[config.mk]
export PLATFORM = asap7
export DESIGN_NAME = caesar_rr_scheduler_flat
export DESIGN_NICKNAME = d
export VERILOG_FILES = /design/src/rtl/caesar_rr_if.sv /design/src/rtl/caesar_rr_scheduler.sv /design/src/flat_wrapper.sv
export SDC_FILE = /design/constraint.sdc
export NUM_CORES = 1
export LEC_CHECK = 0
export BUFFER_PORTS_ARGS = -buffer_cell BUFx2_ASAP7_75t_R
export CAP_MARGIN = 0
export CORE_AREA = 1.2 1.2 13.9 10.3
export CORNER = TC
export CTS_CLUSTER_SIZE = 14
export DETAILED_ROUTE_END_ITERATION = 16
export DIE_AREA = 0 0 15.1 11.5
export GPL_ROUTABILITY_DRIVEN = 0
export GPL_TIMING_DRIVEN = 0
export HOLD_SLACK_MARGIN = 15.0
export PLACE_DENSITY = 0.68
export SLEW_MARGIN = 20
export SYNTH_ARGS = -nofsm -noshare
export SYNTH_HDL_FRONTEND = slang
export SYNTH_SLANG_ARGS = --single-unit
export TNS_END_PERCENT = 5
[constraint.sdc]
# times in ps, capacitances in fF
create_clock -name clk -period 396 [get_ports clk]
set_input_delay 79.2 -clock clk [delete_from_list [all_inputs] [get_ports clk]]
set_output_delay 79.2 -clock clk [all_outputs]
set_load 2 [all_outputs]
[src/rtl/caesar_rr_if.sv]
// caesar_rr_if
// Bundles the per-channel request side and the tagged plaintext output of
// the Caesar round-robin scheduler.
//   valid_i  [N_CH]            per-channel ciphertext valid
//   data_i   [N_CH*D_WIDTH]    per-channel ciphertext, channel k at [k*D_WIDTH +: D_WIDTH]
//   key_i    [N_CH*KEY_WIDTH]  per-channel key, channel k at [k*KEY_WIDTH +: KEY_WIDTH]
//   ready_o  [N_CH]            registered one-hot grant
//   busy                       scheduler not idle
//   data_o   [D_WIDTH]         decrypted character
//   ch_o     [CH_W]            source channel of data_o
//   valid_o                    data_o/ch_o valid
// master: request/consumer side.  slave: the scheduler.
interface caesar_rr_if #(
  parameter int N_CH      = 4,
  parameter int D_WIDTH   = 8,
  parameter int KEY_WIDTH = 16,
  parameter int CH_W      = 2
);
  logic [N_CH-1:0]           valid_i;
  logic [N_CH*D_WIDTH-1:0]   data_i;
  logic [N_CH*KEY_WIDTH-1:0] key_i;
  logic [N_CH-1:0]           ready_o;
  logic                      busy;
  logic [D_WIDTH-1:0]        data_o;
  logic [CH_W-1:0]           ch_o;
  logic                      valid_o;

  modport master (
    output valid_i, data_i, key_i,
    input  ready_o, busy, data_o, ch_o, valid_o
  );

  modport slave (
    input  valid_i, data_i, key_i,
    output ready_o, busy, data_o, ch_o, valid_o
  );
endinterface

[src/rtl/caesar_rr_scheduler.sv]
// caesar_rr_scheduler
// Shares one Caesar subtract datapath between N_CH character streams using
// round-robin arbitration with bursts of at most BURST_LEN beats. Each
// decrypted character leaves one cycle after its transfer, tagged with the
// source channel.
// Ports:
//   clk    rising-edge clock
//   rst_n  synchronous active-low reset
//   bus    caesar_rr_if.slave (valid_i/data_i/key_i in, ready_o/busy/data_o/ch_o/valid_o out)
// Optional macro CAESAR_KEY_LOCK_EN: when defined, the granted channel's key
// is captured at grant time and used for the whole burst; otherwise the live
// key is used on every beat.
//
// state | meaning
// IDLE  | no request pending, outputs quiet
// ARB   | one bubble cycle: pick next requester after last grant
// BURST | granted channel owns the datapath until BURST_LEN beats or valid drops
module caesar_rr_scheduler #(
  parameter int D_WIDTH   = 8,
  parameter int KEY_WIDTH = 16,
  parameter int N_CH      = 4,
  parameter int CH_W      = 2,
  parameter int BURST_LEN = 4
) (
  input  logic          clk,
  input  logic          rst_n,
  caesar_rr_if.slave    bus
);

  typedef enum logic [1:0] {IDLE, ARB, BURST} state_t;

  state_t              r_state;
  logic [CH_W-1:0]     r_last;
  logic [CH_W-1:0]     r_g;
  logic [7:0]          r_cnt;
  logic [N_CH-1:0]     r_ready;
  logic [D_WIDTH-1:0]  r_data;
  logic [CH_W-1:0]     r_ch;
  logic                r_valid;
`ifdef CAESAR_KEY_LOCK_EN
  logic [KEY_WIDTH-1:0] r_key;
`endif

  logic [D_WIDTH-1:0]   w_data_arr [N_CH];
  logic [KEY_WIDTH-1:0] w_key_arr  [N_CH];
  logic [KEY_WIDTH-1:0] w_key_use;
  logic [D_WIDTH-1:0]   w_plain;
  logic                 w_any;
  logic                 w_xfer;
  logic [7:0]           w_cnt_nxt;
  logic                 w_last_beat;
  logic                 w_arb_found;
  logic [CH_W-1:0]      w_arb_idx;
  logic [CH_W-1:0]      w_cand;

  for (genvar k = 0; k < N_CH; k++) begin : g_unpack
    assign w_data_arr[k] = bus.data_i[k*D_WIDTH +: D_WIDTH];
    assign w_key_arr[k]  = bus.key_i[k*KEY_WIDTH +: KEY_WIDTH];
  end

`ifdef CAESAR_KEY_LOCK_EN
  assign w_key_use = r_key;
`else
  assign w_key_use = w_key_arr[r_g];
`endif

  // Subtract at key width, then keep the low character bits (mod 2^D_WIDTH).
  assign w_plain     = D_WIDTH'(KEY_WIDTH'(w_data_arr[r_g]) - w_key_use);
  assign w_any       = |bus.valid_i;
  assign w_xfer      = (r_state == BURST) && bus.valid_i[r_g] && r_ready[r_g];
  assign w_cnt_nxt   = r_cnt + 8'd1;
  assign w_last_beat = w_xfer && (w_cnt_nxt == 8'(BURST_LEN));

  // Descending scan overwrites, so the nearest requester after r_last wins.
  always_comb begin
    w_arb_found = 1'b0;
    w_arb_idx   = '0;
    w_cand      = '0;
    for (int i = N_CH; i >= 1; i--) begin
      w_cand = CH_W'((int'(r_last) + i) % N_CH);
      if (bus.valid_i[w_cand]) begin
        w_arb_found = 1'b1;
        w_arb_idx   = w_cand;
      end
    end
  end

  always_ff @(posedge clk) begin
    if (!rst_n) begin
      r_state <= IDLE;
      r_last  <= CH_W'(N_CH - 1);
      r_g     <= '0;
      r_cnt   <= '0;
      r_ready <= '0;
      r_data  <= '0;
      r_ch    <= '0;
      r_valid <= 1'b0;
`ifdef CAESAR_KEY_LOCK_EN
      r_key   <= '0;
`endif
    end else begin
      r_valid <= w_xfer;
      r_data  <= w_xfer ? w_plain : '0;
      r_ch    <= w_xfer ? r_g : '0;
      case (r_state)
        IDLE: begin
          if (w_any) r_state <= ARB;
        end
        ARB: begin
          if (w_arb_found) begin
            r_g     <= w_arb_idx;
            r_ready <= N_CH'(1) << w_arb_idx;
            r_cnt   <= '0;
            r_state <= BURST;
`ifdef CAESAR_KEY_LOCK_EN
            r_key   <= w_key_arr[w_arb_idx];
`endif
          end else begin
            r_state <= IDLE;
          end
        end
        BURST: begin
          if (w_xfer) r_cnt <= w_cnt_nxt;
          if (w_last_beat || !bus.valid_i[r_g]) begin
            r_ready <= '0;
            r_last  <= r_g;
            r_state <= w_any ? ARB : IDLE;
          end
        end
        default: r_state <= IDLE;
      endcase
    end
  end

  assign bus.ready_o = r_ready;
  assign bus.busy    = (r_state != IDLE);
  assign bus.data_o  = r_data;
  assign bus.ch_o    = r_ch;
  assign bus.valid_o = r_valid;

endmodule
[src/flat_wrapper.sv]
// flat-port wrapper written by rule: the top's interface ports become plain ports
module caesar_rr_scheduler_flat 
#(
  parameter int D_WIDTH   = 8,
  parameter int KEY_WIDTH = 16,
  parameter int N_CH      = 4,
  parameter int CH_W      = 2,
  parameter int BURST_LEN = 4
)
  (clk, rst_n, bus_valid_i, bus_data_i, bus_key_i, bus_ready_o, bus_busy, bus_data_o, bus_ch_o, bus_valid_o);
  caesar_rr_if #(.N_CH(N_CH), .D_WIDTH(D_WIDTH), .KEY_WIDTH(KEY_WIDTH), .CH_W(CH_W)) bus_i ();
  input  logic clk;
  input  logic rst_n;
  input wire logic [$bits(bus_i.valid_i)-1:0] bus_valid_i;
  input wire logic [$bits(bus_i.data_i)-1:0] bus_data_i;
  input wire logic [$bits(bus_i.key_i)-1:0] bus_key_i;
  output wire logic [$bits(bus_i.ready_o)-1:0] bus_ready_o;
  output wire logic [$bits(bus_i.busy)-1:0] bus_busy;
  output wire logic [$bits(bus_i.data_o)-1:0] bus_data_o;
  output wire logic [$bits(bus_i.ch_o)-1:0] bus_ch_o;
  output wire logic [$bits(bus_i.valid_o)-1:0] bus_valid_o;
  assign bus_i.valid_i = bus_valid_i;
  assign bus_i.data_i = bus_data_i;
  assign bus_i.key_i = bus_key_i;
  assign bus_ready_o = bus_i.ready_o;
  assign bus_busy = bus_i.busy;
  assign bus_data_o = bus_i.data_o;
  assign bus_ch_o = bus_i.ch_o;
  assign bus_valid_o = bus_i.valid_o;
  caesar_rr_scheduler #(.D_WIDTH(D_WIDTH), .KEY_WIDTH(KEY_WIDTH), .N_CH(N_CH), .CH_W(CH_W), .BURST_LEN(BURST_LEN)) u_core (.clk(clk), .rst_n(rst_n), .bus(bus_i));
endmodule
==> results by stage, run 1 <==
Yosys:
- After synthesis the netlist holds a flip-flop and latch count of 29.
- The most used standard cell by instance count after synthesis is INVx1_ASAP7_75t_R.
- The most frequently used flop master after synthesis is DFFHQNx1_ASAP7_75t_R.
- For this run, the number of Yosys warnings is 1.
- Sorting the synthesized cells by how often they occur yields 43 x INVx1_ASAP7_75t_R, 29 x DFFHQNx1_ASAP7_75t_R, 26 x NAND2x1_ASAP7_75t_R.
- The share of async-settable or async-resettable flops after synthesis is 0%.
- Sequential elements use roughly 22% of the synthesized area.
- After technology mapping, the gate count stands at roughly 310.
- After synthesis, the netlist uses 43 different library cells.
- The total standard cell area after synthesis is 38.7 um^2.
- The cell taking the most area after synthesis is DFFHQNx1_ASAP7_75t_R.
- When the netlist entered floorplanning its net count stood at 415.
- The fraction of post-synthesis cell area in the top cell type by area is between 20% and 30%.
- By area the synthesized netlist is led by DFFHQNx1_ASAP7_75t_R 22%, AO211x2_ASAP7_75t_R 7.8%, OA211x2_ASAP7_75t_R 6.9%, NAND2x1_ASAP7_75t_R 5.9%, AND2x2_ASAP7_75t_R 5.7%.
- The synthesized area divided by synthesized cell count is around 0.12 um^2.

Clocking:
- The clock network latency to the later pin of the worst-skew pair is around 54 ps.
- The maximum number of buffers from clock root to sink is 2.
- The tree built by TritonCTS fans out to 29 sinks.
- The clock slew at the register clock pins of the worst setup and hold paths is about 20 ps.
- The CTS tree is built.
- In this run the number of H-tree levels came out at 2.
- Buffers inserted during clock tree synthesis total 5.
- The tree is rooted in a BUFx4_ASAP7_75t_R.

Drt:
- The routed design has 866 um of wire.
- The violation count after the first detailed-route iteration is 54.
- The remaining antenna violation count after routing is 0.
- The detailed-route via count is 3,123.
- The post-detailed-route via-to-cell ratio is about 6.6.
- The mean routed wirelength per cell is about 1.8 um.
- The detailed-route DRC error count is 0.
- For this run, the detailed router's first-pass iteration total came to 3.

Setup path:
- The data arrival at the endpoint of the critical path is 424 ps.
- The worst setup path is launched from a register.
- For flop-to-flop paths, the worst setup slack is approximately 15 ps.
- On the worst path, the slowest cell contributes a delay of 55 ps.
- Of all nets on the critical path, the largest fanout is 10.
- The sort of element at the end of the critical path is a register.
- For the worst setup path, the data required time is 439 ps.
- Walking the worst path, the cells encountered are BUFx6f, INVx3, BUFx6f, OAI21x1, AO221x1, INVx2, FAx1, AOI211x1, OR5x1, OA21x2, NAND2x2.
- The worst reg2reg path depth is 11.
- The cell repeated most along the worst path is BUFx6f_ASAP7_75t_R.
- The largest individual stage delay along the critical path comes from the cell DFFHQNx1_ASAP7_75t_R.
- The worst setup path category is register to register.

STA:
- Setup violations remaining at the end of the flow were counted as 0.
- On the final layout, the worst clock skew is 2.97 ps.
- The count of final max-slew check failures came to 0.
- The post-route fraction of the period consumed by the critical path is a little over nine tenths.
- The final setup TNS is 0 ps.
- For the pin with the worst max-slew slack, the measured transition is approximately 78 ps.
- The smallest clock period supported by the final layout is computed as roughly 380 ps.
- The final hold violation count is 0.
- The relative slew slack is between 70% and 80%.
- The maximum clock frequency is between 2000 and 3000 MHz.
- The tightest hold path in the finished design has a slack of roughly 60 ps.
- In the post-route analysis, the smallest setup slack over all paths is 15.1 ps.
- Setup repair after global routing left no endpoint under its margin.

Floorplanning:
- The die covers 174 um^2.
- The floorplan has 33 rows.
- The die is between 15 and 20 um wide.
- The total I/O pin count is ~120.
- The total area inside the core boundary comes to between 100 and 150 um^2.
- The die height is ~12 um.
- The starting density of the core is about a third.

Final layout:
- The number of diodes added for antenna fixing is 0.
- The number of nets in the final layout is 510.
- Relative to the synthesized area, the layout overhead comes to 23.9%.
- The post-route netlist has a little over half of its cells at a drive strength greater than 1.
- Measured on the finished design, the core utilization comes to around 43%.

Outcome:
- The run finished with clean final reports.

Pwr:
- Total power for the finished layout comes to 320 uW.
- For this design the static power due to leakage is 41.8 nW.
- Across the VDD grid, the largest voltage drop is approximately 0.0018 V.
- For this design the ratio of total power to cell area is 6680 nW/um^2.

Global routing:
- Global routing used 6.00% of the available tracks.
- The via count of the first global-routing pass came to a little over 3,000.
- The first global-routing pass estimated around 1400 um of wire.
- The global route total overflow is 0.
- Entering global routing, the biggest net connects 11 pins.

Flow run:
- Max-cap violations in this run came to 0.

Place:
- The final HPWL from detailed placement is 729 um.
- The worst setup slack after placement is -0.585 ps.
- Buffers placed on the I/O ports in this run total 85.

Min path:
- The count of cells along the worst hold path is 2.
- The min-delay analysis places its worst path in the category input port to register.
[area by class of cell]
type                       count  area (um^2)
inverter                      47         2.16
tap                           66         1.92
sequential                    29         8.46
buffer                        14         1.88
clock inverter                 2        0.146
multi-input combinational    222         26.2
fill                         567         64.7
clock buffer                   6        0.714
timing repair buffer          88         6.46
[repair_timing]
action	in CTS	in global routing
endpoints found under the hold margin	0	0
endpoints found under the setup margin	0	1
setup buffers	0	3
resized for setup	0	1
hold buffers	0	0
[state kept, by name (all words and copies together) (netlist names)]
signal              count
u_core.bus.data_o       8
u_core.r_cnt            8
u_core.bus.ready_o      4
u_core.bus.ch_o         2
u_core.r_g              2
u_core.r_last           2
u_core.r_state          2
u_core.bus.valid_o      1
[final timing paths]
kind                                                    startpoint                            endpoint
worst min-delay path                                         rst_n  u_core.bus.ready_o[0]$_SDFFE_PN0P_
worst max register to register          u_core.r_g[0]$_SDFFE_PN0P_     u_core.bus.data_o[6]$_SDFF_PN0_
worst max-delay path                    u_core.r_g[0]$_SDFFE_PN0P_     u_core.bus.data_o[6]$_SDFF_PN0_
worst min register to register  u_core.bus.ready_o[3]$_SDFFE_PN0P_  u_core.bus.ready_o[3]$_SDFFE_PN0P_
[per-layer routing]
metal	track usage, %	vias up	wire, um	part of all wire [%]
M5	2.31	0	53	6.1
M1	-	1274	-	-
M4	2.29	56	70	8.1
M2	14.0	1631	379	44
M6	0	0	0	0
M7	0	-	0	0
M3	10.8	162	363	42
[kinds of logic (layout without fill, tap and decap cells)]
logic type,after synthesis,after routing,share of synthesized area [%]
simple gates,115,115,29.4
compound gates,96,96,33.8
fa+ha+maj,3,3,1.21
xor+xnor,8,8,3.32
flops,29,29,21.9
buf+inv,61,157,10.4
[critical path: cells and delay by family, from the launching register on]
kind	cells	cell delay, ps
adder cells (fa/ha/maj)	1	40
AND/OR/NAND/NOR	2	66
AO/OA/AOI/OAI	4	123
flip-flops	1	55
buffers and inverters	4	82
[layout by cell type (no fill, tap or decap), types with 11 or more instances in the layout]
cell,Yosys,final
AO211x2_ASAP7_75t_R,13,13
DFFHQNx1_ASAP7_75t_R,29,29
AND2x2_ASAP7_75t_R,25,25
INVx1_ASAP7_75t_R,43,43
NAND2x1_ASAP7_75t_R,26,26
OR3x1_ASAP7_75t_R,11,11
AO21x1_ASAP7_75t_R,12,12
BUFx2_ASAP7_75t_R,5,90
OA211x2_ASAP7_75t_R,23,23
OR2x2_ASAP7_75t_R,12,12
NOR2x1_ASAP7_75t_R,11,11
[per-stage QoR]
step,area [um^2],std cells
detailed placement,46.8,463
finish,47.9,474
CTS,47.6,471
global placement,46.8,463
floorplan,38.7,312
global route,47.9,474
[report_power, final]
| group | internal (mW) | switching, mW | leakage (nW) |
|---|---|---|---|
| logic | 0.0799 | 0.0802 | 34.4 |
| clock network | 0.0353 | 0.0318 | 1.06 |
| registers | 0.0902 | 0.00253 | 6.37 |
Note: power is estimated with default switching activity, not from simulation.
==> inputs of run 2 (changes only) <==
- ABC_AREA: not set -> 1
- CORE_AREA: 1.2 1.2 13.9 10.3 -> 1.2 1.2 14.8 10.9
- DIE_AREA: 0 0 15.1 11.5 -> 0 0 16 12.1
- PLACE_DENSITY: 0.68 -> 0.66
- clock period: 396 -> 365 ps (I/O delays scaled with it)
==> results by stage, run 2 <==
Outcome:
- The flow ran to the end, and the final reports show no timing, DRC or antenna violations.

Setup path:
- The cell repeated most along the worst path is AOI21x1_ASAP7_75t_R.
- The worst setup path category is register to register.
- The biggest fanout along the worst timing path was 10 (unchanged).
- The required time of the critical path is 408 ps (-31 ps).
- The critical path startpoint category is a register.
- The signal on the critical path passes through BUFx12f, BUFx4f, NAND2x1, AOI21x1, AOI21x1, NAND2x1, INVx1, FAx1, INVx1, BUFx3, NOR3x1, NOR2x1, OAI21x1, AOI21x1.
- On the critical path, the stage with the largest delay is an instance of DFFHQNx2_ASAP7_75t_R.
- The delay of the slowest cell on the worst path is 79 ps (+24 ps).
- The data arrival at the endpoint of the critical path is 392 ps (-32 ps).
- The sort of element at the end of the critical path is a register.

Drt:
- The remaining antenna violation count after routing is 0 (unchanged).
- The detailed-route DRC error count was 0 (unchanged).
- The total wire length is 952 um (+9.9%).
- The length of the first detailed-routing pass in iterations is 2 (-1).
- The detailed-route via count is 3,384 (+8.4%).
- The post-detailed-route via-to-cell ratio is 6.03 (-8.4%).
- The mean routed wirelength per cell was 1.70 um (-7.1%).
- The violation count after the first detailed-route iteration is 68 (+26%).

Final layout:
- The layout-stage area growth over the synthesis result is 22.4%.
- In the layout the commonest cells are 86 x BUFx2_ASAP7_75t_R, 64 x NOR2x1_ASAP7_75t_R, 57 x NAND2x1_ASAP7_75t_R.
- The ratio of cells with drive above 1 in the final layout is 37.7% (-16 points).
- The count of non-filler cells in the finished layout is 561 (+18%).
- The most common library cell in the layout ignoring fill and taps is BUFx2_ASAP7_75t_R.
- The number of nets in the final layout is 593 (+16%).
- The number of diodes added for antenna fixing came to 0 (unchanged).
- The final core utilization is 42.1% (-0.48 points).

Yosys:
- Yosys attributes the largest share of cell area to DFFHQNx1_ASAP7_75t_R 19%, NOR2x1_ASAP7_75t_R 13%, AOI21x1_ASAP7_75t_R 12%, NAND2x1_ASAP7_75t_R 11%, OAI21x1_ASAP7_75t_R 10%.
- The share of async-settable or async-resettable flops after synthesis is 0% (unchanged).
- The total standard cell area after synthesis is 44.0 um^2 (+14%).
- The gate count after technology mapping came to 391 (+25%).
- The sequential area share after synthesis is 19.2% (-2.7 points).
- Among all flip-flop cells after synthesis, the most frequent one is DFFHQNx1_ASAP7_75t_R.
- The post-synthesis net count is 494 (+19%).
- The number of distinct library cells after synthesis came to 36 (-16%).
- Counting instances in the post-synthesis netlist gives the leading cell types as 64 x NOR2x1_ASAP7_75t_R, 57 x NAND2x1_ASAP7_75t_R, 45 x INVx1_ASAP7_75t_R.
- The synthesized design spends more area on one cell type than any other, namely DFFHQNx1_ASAP7_75t_R.
- The post-synthesis register bit count was 29 (unchanged).
- The synthesized area divided by synthesized cell count is 0.113 um^2 (-9.1%).
- The number of warnings printed during yosys synthesis is 1 (unchanged).
- The most used standard cell by instance count after synthesis is NOR2x1_ASAP7_75t_R.
- The fraction of post-synthesis cell area in the top cell type by area is 19.2% (-2.7 points).

Clocking:
- The clock network latency to the later pin of the worst-skew pair is 55 ps (about the same).
- The clock sink total is 29 (unchanged).
- The clock slew at the register clock pins of the worst setup and hold paths is 20 ps (about the same).
- The tree is rooted in a BUFx4_ASAP7_75t_R.
- The CTS H-tree depth is 2 (unchanged).
- The number of clock buffers inserted by TritonCTS was 5 (unchanged).
- The maximum number of buffers from clock root to sink is 2 (unchanged).
- The CTS tree is built.

Flow run:
- The number of max-capacitance violations reported is 0 (unchanged).

Place:
- The total of buffers placed on input and output ports is 84 (-1.2%).
- The total placed cells including tap cells is 545 (+18%).
- The final HPWL from detailed placement was 815 um (+12%).

Global routing:
- The via count of the first global-routing pass came to 3,430 (+13%).
- The global route total overflow came to 0 (unchanged).
- The total routing usage reported by global routing is 6.12% (+0.12 points).
- The global-route wire length before repair is 1540 um (+12%).
- The pin count of the biggest net entering global routing is 11 (unchanged).

STA:
- Setup repair after global routing left no endpoint under its margin.
- The final number of setup-violating endpoints is 0 (unchanged).
- The final setup skew is 3.26 ps (+0.294 ps).
- The final hold violation count was 0 (unchanged).
- The count of final max-slew check failures is 0 (unchanged).
- The worst-margin pin slew is 79.9 ps (+1.58 ps).
- The maximum clock frequency is 2870 MHz (+9.2%).
- The minimum clock period is 349 ps (-32.0 ps).
- The relative slew slack is 75.0% (-0.49 points).
- The post-route fraction of the period consumed by the critical path is 95.6% (-0.59 points).

Floorplanning:
- The number of rows in the core area was 35 (+6.1%).
- The die height was 12.1 um (+5.2%).
- The overall die width is 16 um (+6.0%).
- The total die area is 194 um^2 (+11%).
- The core region area is 128 um^2 (+14%).
- The starting density of the core is 34.4% (about the same).
- The total I/O pin count is 118 (unchanged).

Pwr:
- The static leakage is 46.6 nW (+12%).
- The power density relative to cell area is 9040 nW/um^2 (+35%).
- The maximum resistive drop on vdd is 0.00202 V (+14%).

Min path:
- The path class of the tightest hold or removal check is input port to register.
run 2: final timing paths:
path / to / start / slack [ps] / cells after the start
hold reg to reg: u_core.bus.ready_o[3]$_SDFFE_PN0P_ / u_core.bus.ready_o[3]$_SDFFE_PN0P_ / 70 / 2
setup reg to reg: u_core.bus.data_o[6]$_SDFF_PN0_ / u_core.r_g[0]$_SDFFE_PN0P_ / 16 / 14
setup / recovery: u_core.bus.data_o[6]$_SDFF_PN0_ / u_core.r_g[0]$_SDFFE_PN0P_ / 16 / 14
hold / removal: u_core.bus.ready_o[0]$_SDFFE_PN0P_ / rst_n / 50 / 3
run 2: cell families (layout without fill, tap and decap cells):
logic type                 after synthesis  count (layout)  share of synthesized area (%)
AOI/OAI and AO/OA                      113             113                           29.6
xor gates and xnor gates                11              11                           4.14
adders and majority gates                1               1                          0.464
buffers and inverters                   68             168                           10.7
DFF                                     29              29                           19.2
and+or+nand+nor                        169             169                           36.0
run 2: worst max-delay path, delay by kind of cell, from the launching register on:
family                   cells  cell delay, ps
adder cells (fa/ha/maj)      1              20
AO/OA/AOI/OAI                4              58
flip-flops                   1              79
buffers and inverters        5             113
AND/OR/NAND/NOR              4              64
run 2: layer usage:
| layer | vias up | wire (um) | global-route usage [%] |
|---|---|---|---|
| M7 | - | 0 | 0 |
| M6 | 0 | 0 | 0 |
| M5 | 0 | 79 | 3.33 |
| M4 | 70 | 57 | 1.84 |
| M3 | 151 | 408 | 10.7 |
| M2 | 1731 | 407 | 14.2 |
| M1 | 1432 | - | - |
run 2: repair_timing:
item                       CTS  global route
setup endpoints to repair    2             3
resized for setup            1             2
setup buffers                2             6
hold buffers                 0             0
run 2: stage by stage:
stage	power, mW	instance area, um^2	setup TNS (ps)	hold slack [ps]	setup WS [ps]
after detailed placement	0.405	52.2	-29.6	70.3	-15.0
after global placement	0.401	52.2	-22.5	69.6	-11.2
after floorplan	0.361	44.0	0	68.5	14.8
after CTS	0.486	53.3	0	48.0	6.53
final	0.487	53.9	0	49.6	16.0
after global routing	0.509	53.9	0	49.1	0.0442
run 2: layout make-up:
| cell class | count | area [um^2] |
|---|---|---|
| Timing Repair Buffer | 92 | 6.82 |
| Fill cell | 684 | 74.2 |
| Sequential cell | 29 | 8.47 |
| Tap cell | 70 | 2.04 |
| Buffer | 16 | 2.25 |
| Multi-Input combinational cell | 294 | 30.9 |
| Clock buffer | 8 | 0.948 |
| Inverter | 52 | 2.49 |
run 2: power by group:
group | internal [mW] | switching, mW | leakage, nW
logic | 0.123 | 0.177 | 39.0
registers | 0.102 | 0.00489 | 6.44
clock network | 0.0461 | 0.0335 | 1.18
==> inputs of run 3 (changes only) <==
--- a/config.mk
+++ b/config.mk
@@ -10,3 +10,3 @@
 export CAP_MARGIN = 0
-export CORE_AREA = 1.2 1.2 14.8 10.9
+export CORE_AREA = 1 1 14.6 10.7
 export CORNER = TC
@@ -14,3 +14,3 @@
 export DETAILED_ROUTE_END_ITERATION = 16
-export DIE_AREA = 0 0 16 12.1
+export DIE_AREA = 0 0 15.6 11.7
 export GPL_ROUTABILITY_DRIVEN = 0
--- a/constraint.sdc
+++ b/constraint.sdc
@@ -4,2 +4,2 @@
 set_output_delay 73 -clock clk [all_outputs]
-set_load 2 [all_outputs]
+set_load 10 [all_outputs]
==> results by stage, run 3 (synthesis gave the netlist of run 2 again) <==
Pwr:
- The maximum resistive drop on vdd is 0.00333 V (+65%).
- The cell internal power dissipation came to 330 uW (+21%).
- The total power after layout is 562 uW (+15%).
- The power density relative to cell area is 10,300 nW/um^2 (+14%).
- The switching power summed over all nets is 232 uW (+7.6%).
- The static leakage was 48.1 nW (+3.1%).
- The switching portion of total power is 41.3% (-3.0 points).
- The portion of total power attributed to combinational logic is 55.0% (-6.6 points).
- The relative contribution of the clock network to total power was 26.0% (+9.7 points).
- The sequential cell fraction of total power is 19.0% (-3.0 points).

Drt:
- The detailed-route via count is 3,425 (+1.2%).
- The length of the first detailed-routing pass in iterations was 4 (+2).
- The wire length the detailed router placed on M2 is 413 um (+1.5%).
- The M3 layer wire length in the routed design is 415 um (+1.7%).
- The post-detailed-route via-to-cell ratio is 6.12 (+1.4%).
- The violation count after the first detailed-route iteration is 35 (-49%).
- The remaining antenna violation count after routing is 0 (unchanged).
- The total wire length came to 953 um (+0.11%).
- The mean routed wirelength per cell is 1.70 um (+0.28%).
- The wire length on M4 is 55 um (-3.5%).
- The detailed-route DRC error count is 0 (unchanged).

Floorplanning:
- The total die area was 183 um^2 (-5.7%).
- The total I/O pin count came to 118 (unchanged).
- The die height was 11.7 um (-3.3%).
- The core region area is 128 um^2 (unchanged).
- The number of rows in the core area is 35 (unchanged).
- The overall die width was 15.6 um (-2.5%).
- The starting density of the core is 34.4% (unchanged).

Setup path:
- The slowest stage of the critical path is the DFFHQNx2_ASAP7_75t_R cell.
- STA classifies the critical path endpoint as a register.
- The critical path startpoint category is a register.
- The biggest fanout along the worst timing path is 10 (unchanged).
- The endpoint identified for the worst register-to-register timing path is u_core.bus.data_o[4]$_SDFF_PN0_.
- The delay of the slowest cell on the worst path was 77 ps (-3 ps).
- The worst reg2reg path depth is 13 (-1).
- The required time of the critical path was 410 ps (+3 ps).
- The setup path with the least slack is of type register to register.
- The data arrival at the endpoint of the critical path was 392 ps (about the same).
- The startpoint of the worst register-to-register path is u_core.r_g[0]$_SDFFE_PN0P_.
- The slack of the worst reg-to-reg path came to 18 ps (+2 ps).
- By instance count, the cell type seen most on the critical path is AOI21x1_ASAP7_75t_R.
- Traced cell by cell, the critical path runs through BUFx12f, BUFx4f, NAND2x1, AOI21x1, AOI21x1, NAND2x1, INVx2, FAx1, INVx1, OAI21x1, AOI21x1, XOR2x2, NOR2x1.

STA:
- The post-layout worst setup margin is 18.0 ps (+1.90 ps).
- Setup repair after global routing left no endpoint under its margin.
- The final setup TNS was 0 ps (unchanged).
- The maximum clock frequency is 2880 MHz (+0.55%).
- The minimum clock period is 347 ps (-1.90 ps).
- The final number of setup-violating endpoints is 0 (unchanged).
- The post-route fraction of the period consumed by the critical path is 95.1% (-0.52 points).
- The worst-margin pin slew was 82.5 ps (+2.56 ps).
- The relative slew slack was 74.2% (-0.80 points).
- The smallest hold slack came to 46.9 ps (-2.64 ps).
- The final hold violation count is 0 (unchanged).
- The final setup skew was 3.15 ps (-0.113 ps).
- The count of final max-slew check failures is 0 (unchanged).

Place:
- The final HPWL from detailed placement is 805 um (-1.3%).
- The total of buffers placed on input and output ports came to 84 (unchanged).
- The total placed instance area is 52.2 um^2 (unchanged).
- The worst setup slack after placement was -17.2 ps (-2.29 ps).

Clocking:
- The clock slew at the register clock pins of the worst setup and hold paths is 21 ps (about the same).
- The CTS tree is built.
- The number of clock buffers inserted by TritonCTS is 5 (unchanged).
- The CTS H-tree depth is 2 (unchanged).
- The clock root buffer is BUFx4_ASAP7_75t_R.
- The maximum number of buffers from clock root to sink is 2 (unchanged).
- The clock sink total came to 29 (unchanged).
- The post-cts hold buffer count came to 0 (unchanged).
- The clock network latency to the later pin of the worst-skew pair is 56 ps (about the same).

Final layout:
- The library cell used most frequently in the layout, excluding fill and tap cells, is BUFx2_ASAP7_75t_R.
- The number of diodes added for antenna fixing is 0 (unchanged).
- The final design area excluding fillers is 54.7 um^2 (+1.4%).
- The ratio of cells with drive above 1 in the final layout was 37.8% (+0.077 points).
- The number of nets in the final layout is 592 (-0.17%).
- Leaving out fill and tap cells, the most frequent cells in the layout are 86 x BUFx2_ASAP7_75t_R, 64 x NOR2x1_ASAP7_75t_R, 57 x NAND2x1_ASAP7_75t_R.
- The layout-stage area growth over the synthesis result is 24.1%.

Global routing:
- The via count of the first global-routing pass is 3,469 (+1.1%).
- The total routing usage reported by global routing is 6.56% (+0.45 points).
- The global route total overflow is 0 (unchanged).
- The global-route wire length before repair is 1540 um (about the same).
- The pin count of the biggest net entering global routing is 12 (+1).

Flow run:
- The number of max-capacitance violations reported was 0 (unchanged).

Min path:
- The start point of the worst min-delay path is rst_n.
- The path class of the tightest hold or removal check is input port to register.
- The count of cells along the worst hold path is 3 (unchanged).
- The path with the worst hold slack has its endpoint at u_core.bus.ready_o[0]$_SDFFE_PN0P_.

Outcome:
- The flow ran to the end, and the final reports show no timing, DRC or antenna violations.
run 3: final cells by class:
cell class                 instances  area, um^2
tap                               70        2.04
sequential                        29        8.47
multi-input combinational        294        30.9
timing repair buffer              91        6.74
buffer                            16        2.22
clock buffer                       8        1.82
fill                             659        73.4
inverter                          52        2.49
run 3: worst max path at each step:
stage                                           from                              end  slack (ps)
after floorplan           u_core.r_g[0]$_SDFFE_PN0P_  u_core.bus.data_o[4]$_SDFF_PN0_          15
after global placement    u_core.r_g[0]$_SDFFE_PN0P_  u_core.bus.data_o[6]$_SDFF_PN0_         -14
after detailed placement  u_core.r_g[0]$_SDFFE_PN0P_  u_core.bus.data_o[6]$_SDFF_PN0_         -17
after CTS                 u_core.r_g[0]$_SDFFE_PN0P_  u_core.bus.data_o[4]$_SDFF_PN0_           6
after global routing      u_core.r_g[0]$_SDFFE_PN0P_  u_core.bus.data_o[4]$_SDFF_PN0_           3
final                     u_core.r_g[0]$_SDFFE_PN0P_  u_core.bus.data_o[4]$_SDFF_PN0_          18
run 3: power groups by stage:
| stage | clock, mW | combinational [mW] | sequential, mW |
|---|---|---|---|
| 5_1_grt | 0.150 | 0.324 | 0.107 |
| 6_report | 0.146 | 0.309 | 0.107 |
| 3_5_place_dp | 0 | 0.304 | 0.111 |
| 4_1_cts | 0.147 | 0.308 | 0.107 |
| 2_1_floorplan | 0 | 0.261 | 0.110 |
| 3_3_place_gp | 0 | 0.301 | 0.111 |
run 3: repair_timing:
action	4_1_cts	5_1_grt
resized for setup	1	1
endpoints found under the setup margin	2	2
setup buffers	4	3
run 3: critical path: cells and delay by family, from the launching register on:
family / cells / cell delay (ps)
buffers and inverters: 4 / 93
XOR/XNOR: 1 / 32
AO/OA/AOI/OAI: 4 / 68
flip-flops: 1 / 77
AND/OR/NAND/NOR: 3 / 47
adder cells (fa/ha/maj): 1 / 17
run 3: per-stage QoR:
stage / std cells / utilization [%]
finish: 560 / 42.7
global route: 560 / 42.7
CTS: 557 / 42.5
detailed placement: 545 / 40.8
global placement: 545 / 40.8
floorplan: 391 / -
run 3: layer usage:
metal / up-vias / part of all wire (%) / global-route usage (%)
M7: - / 0 / 0
M6: 0 / 0 / 0
M5: 0 / 7.2 / 3.27
M4: 73 / 5.8 / 1.95
M3: 152 / 44 / 11.8
M2: 1769 / 43 / 15.2
M1: 1431 / - / -
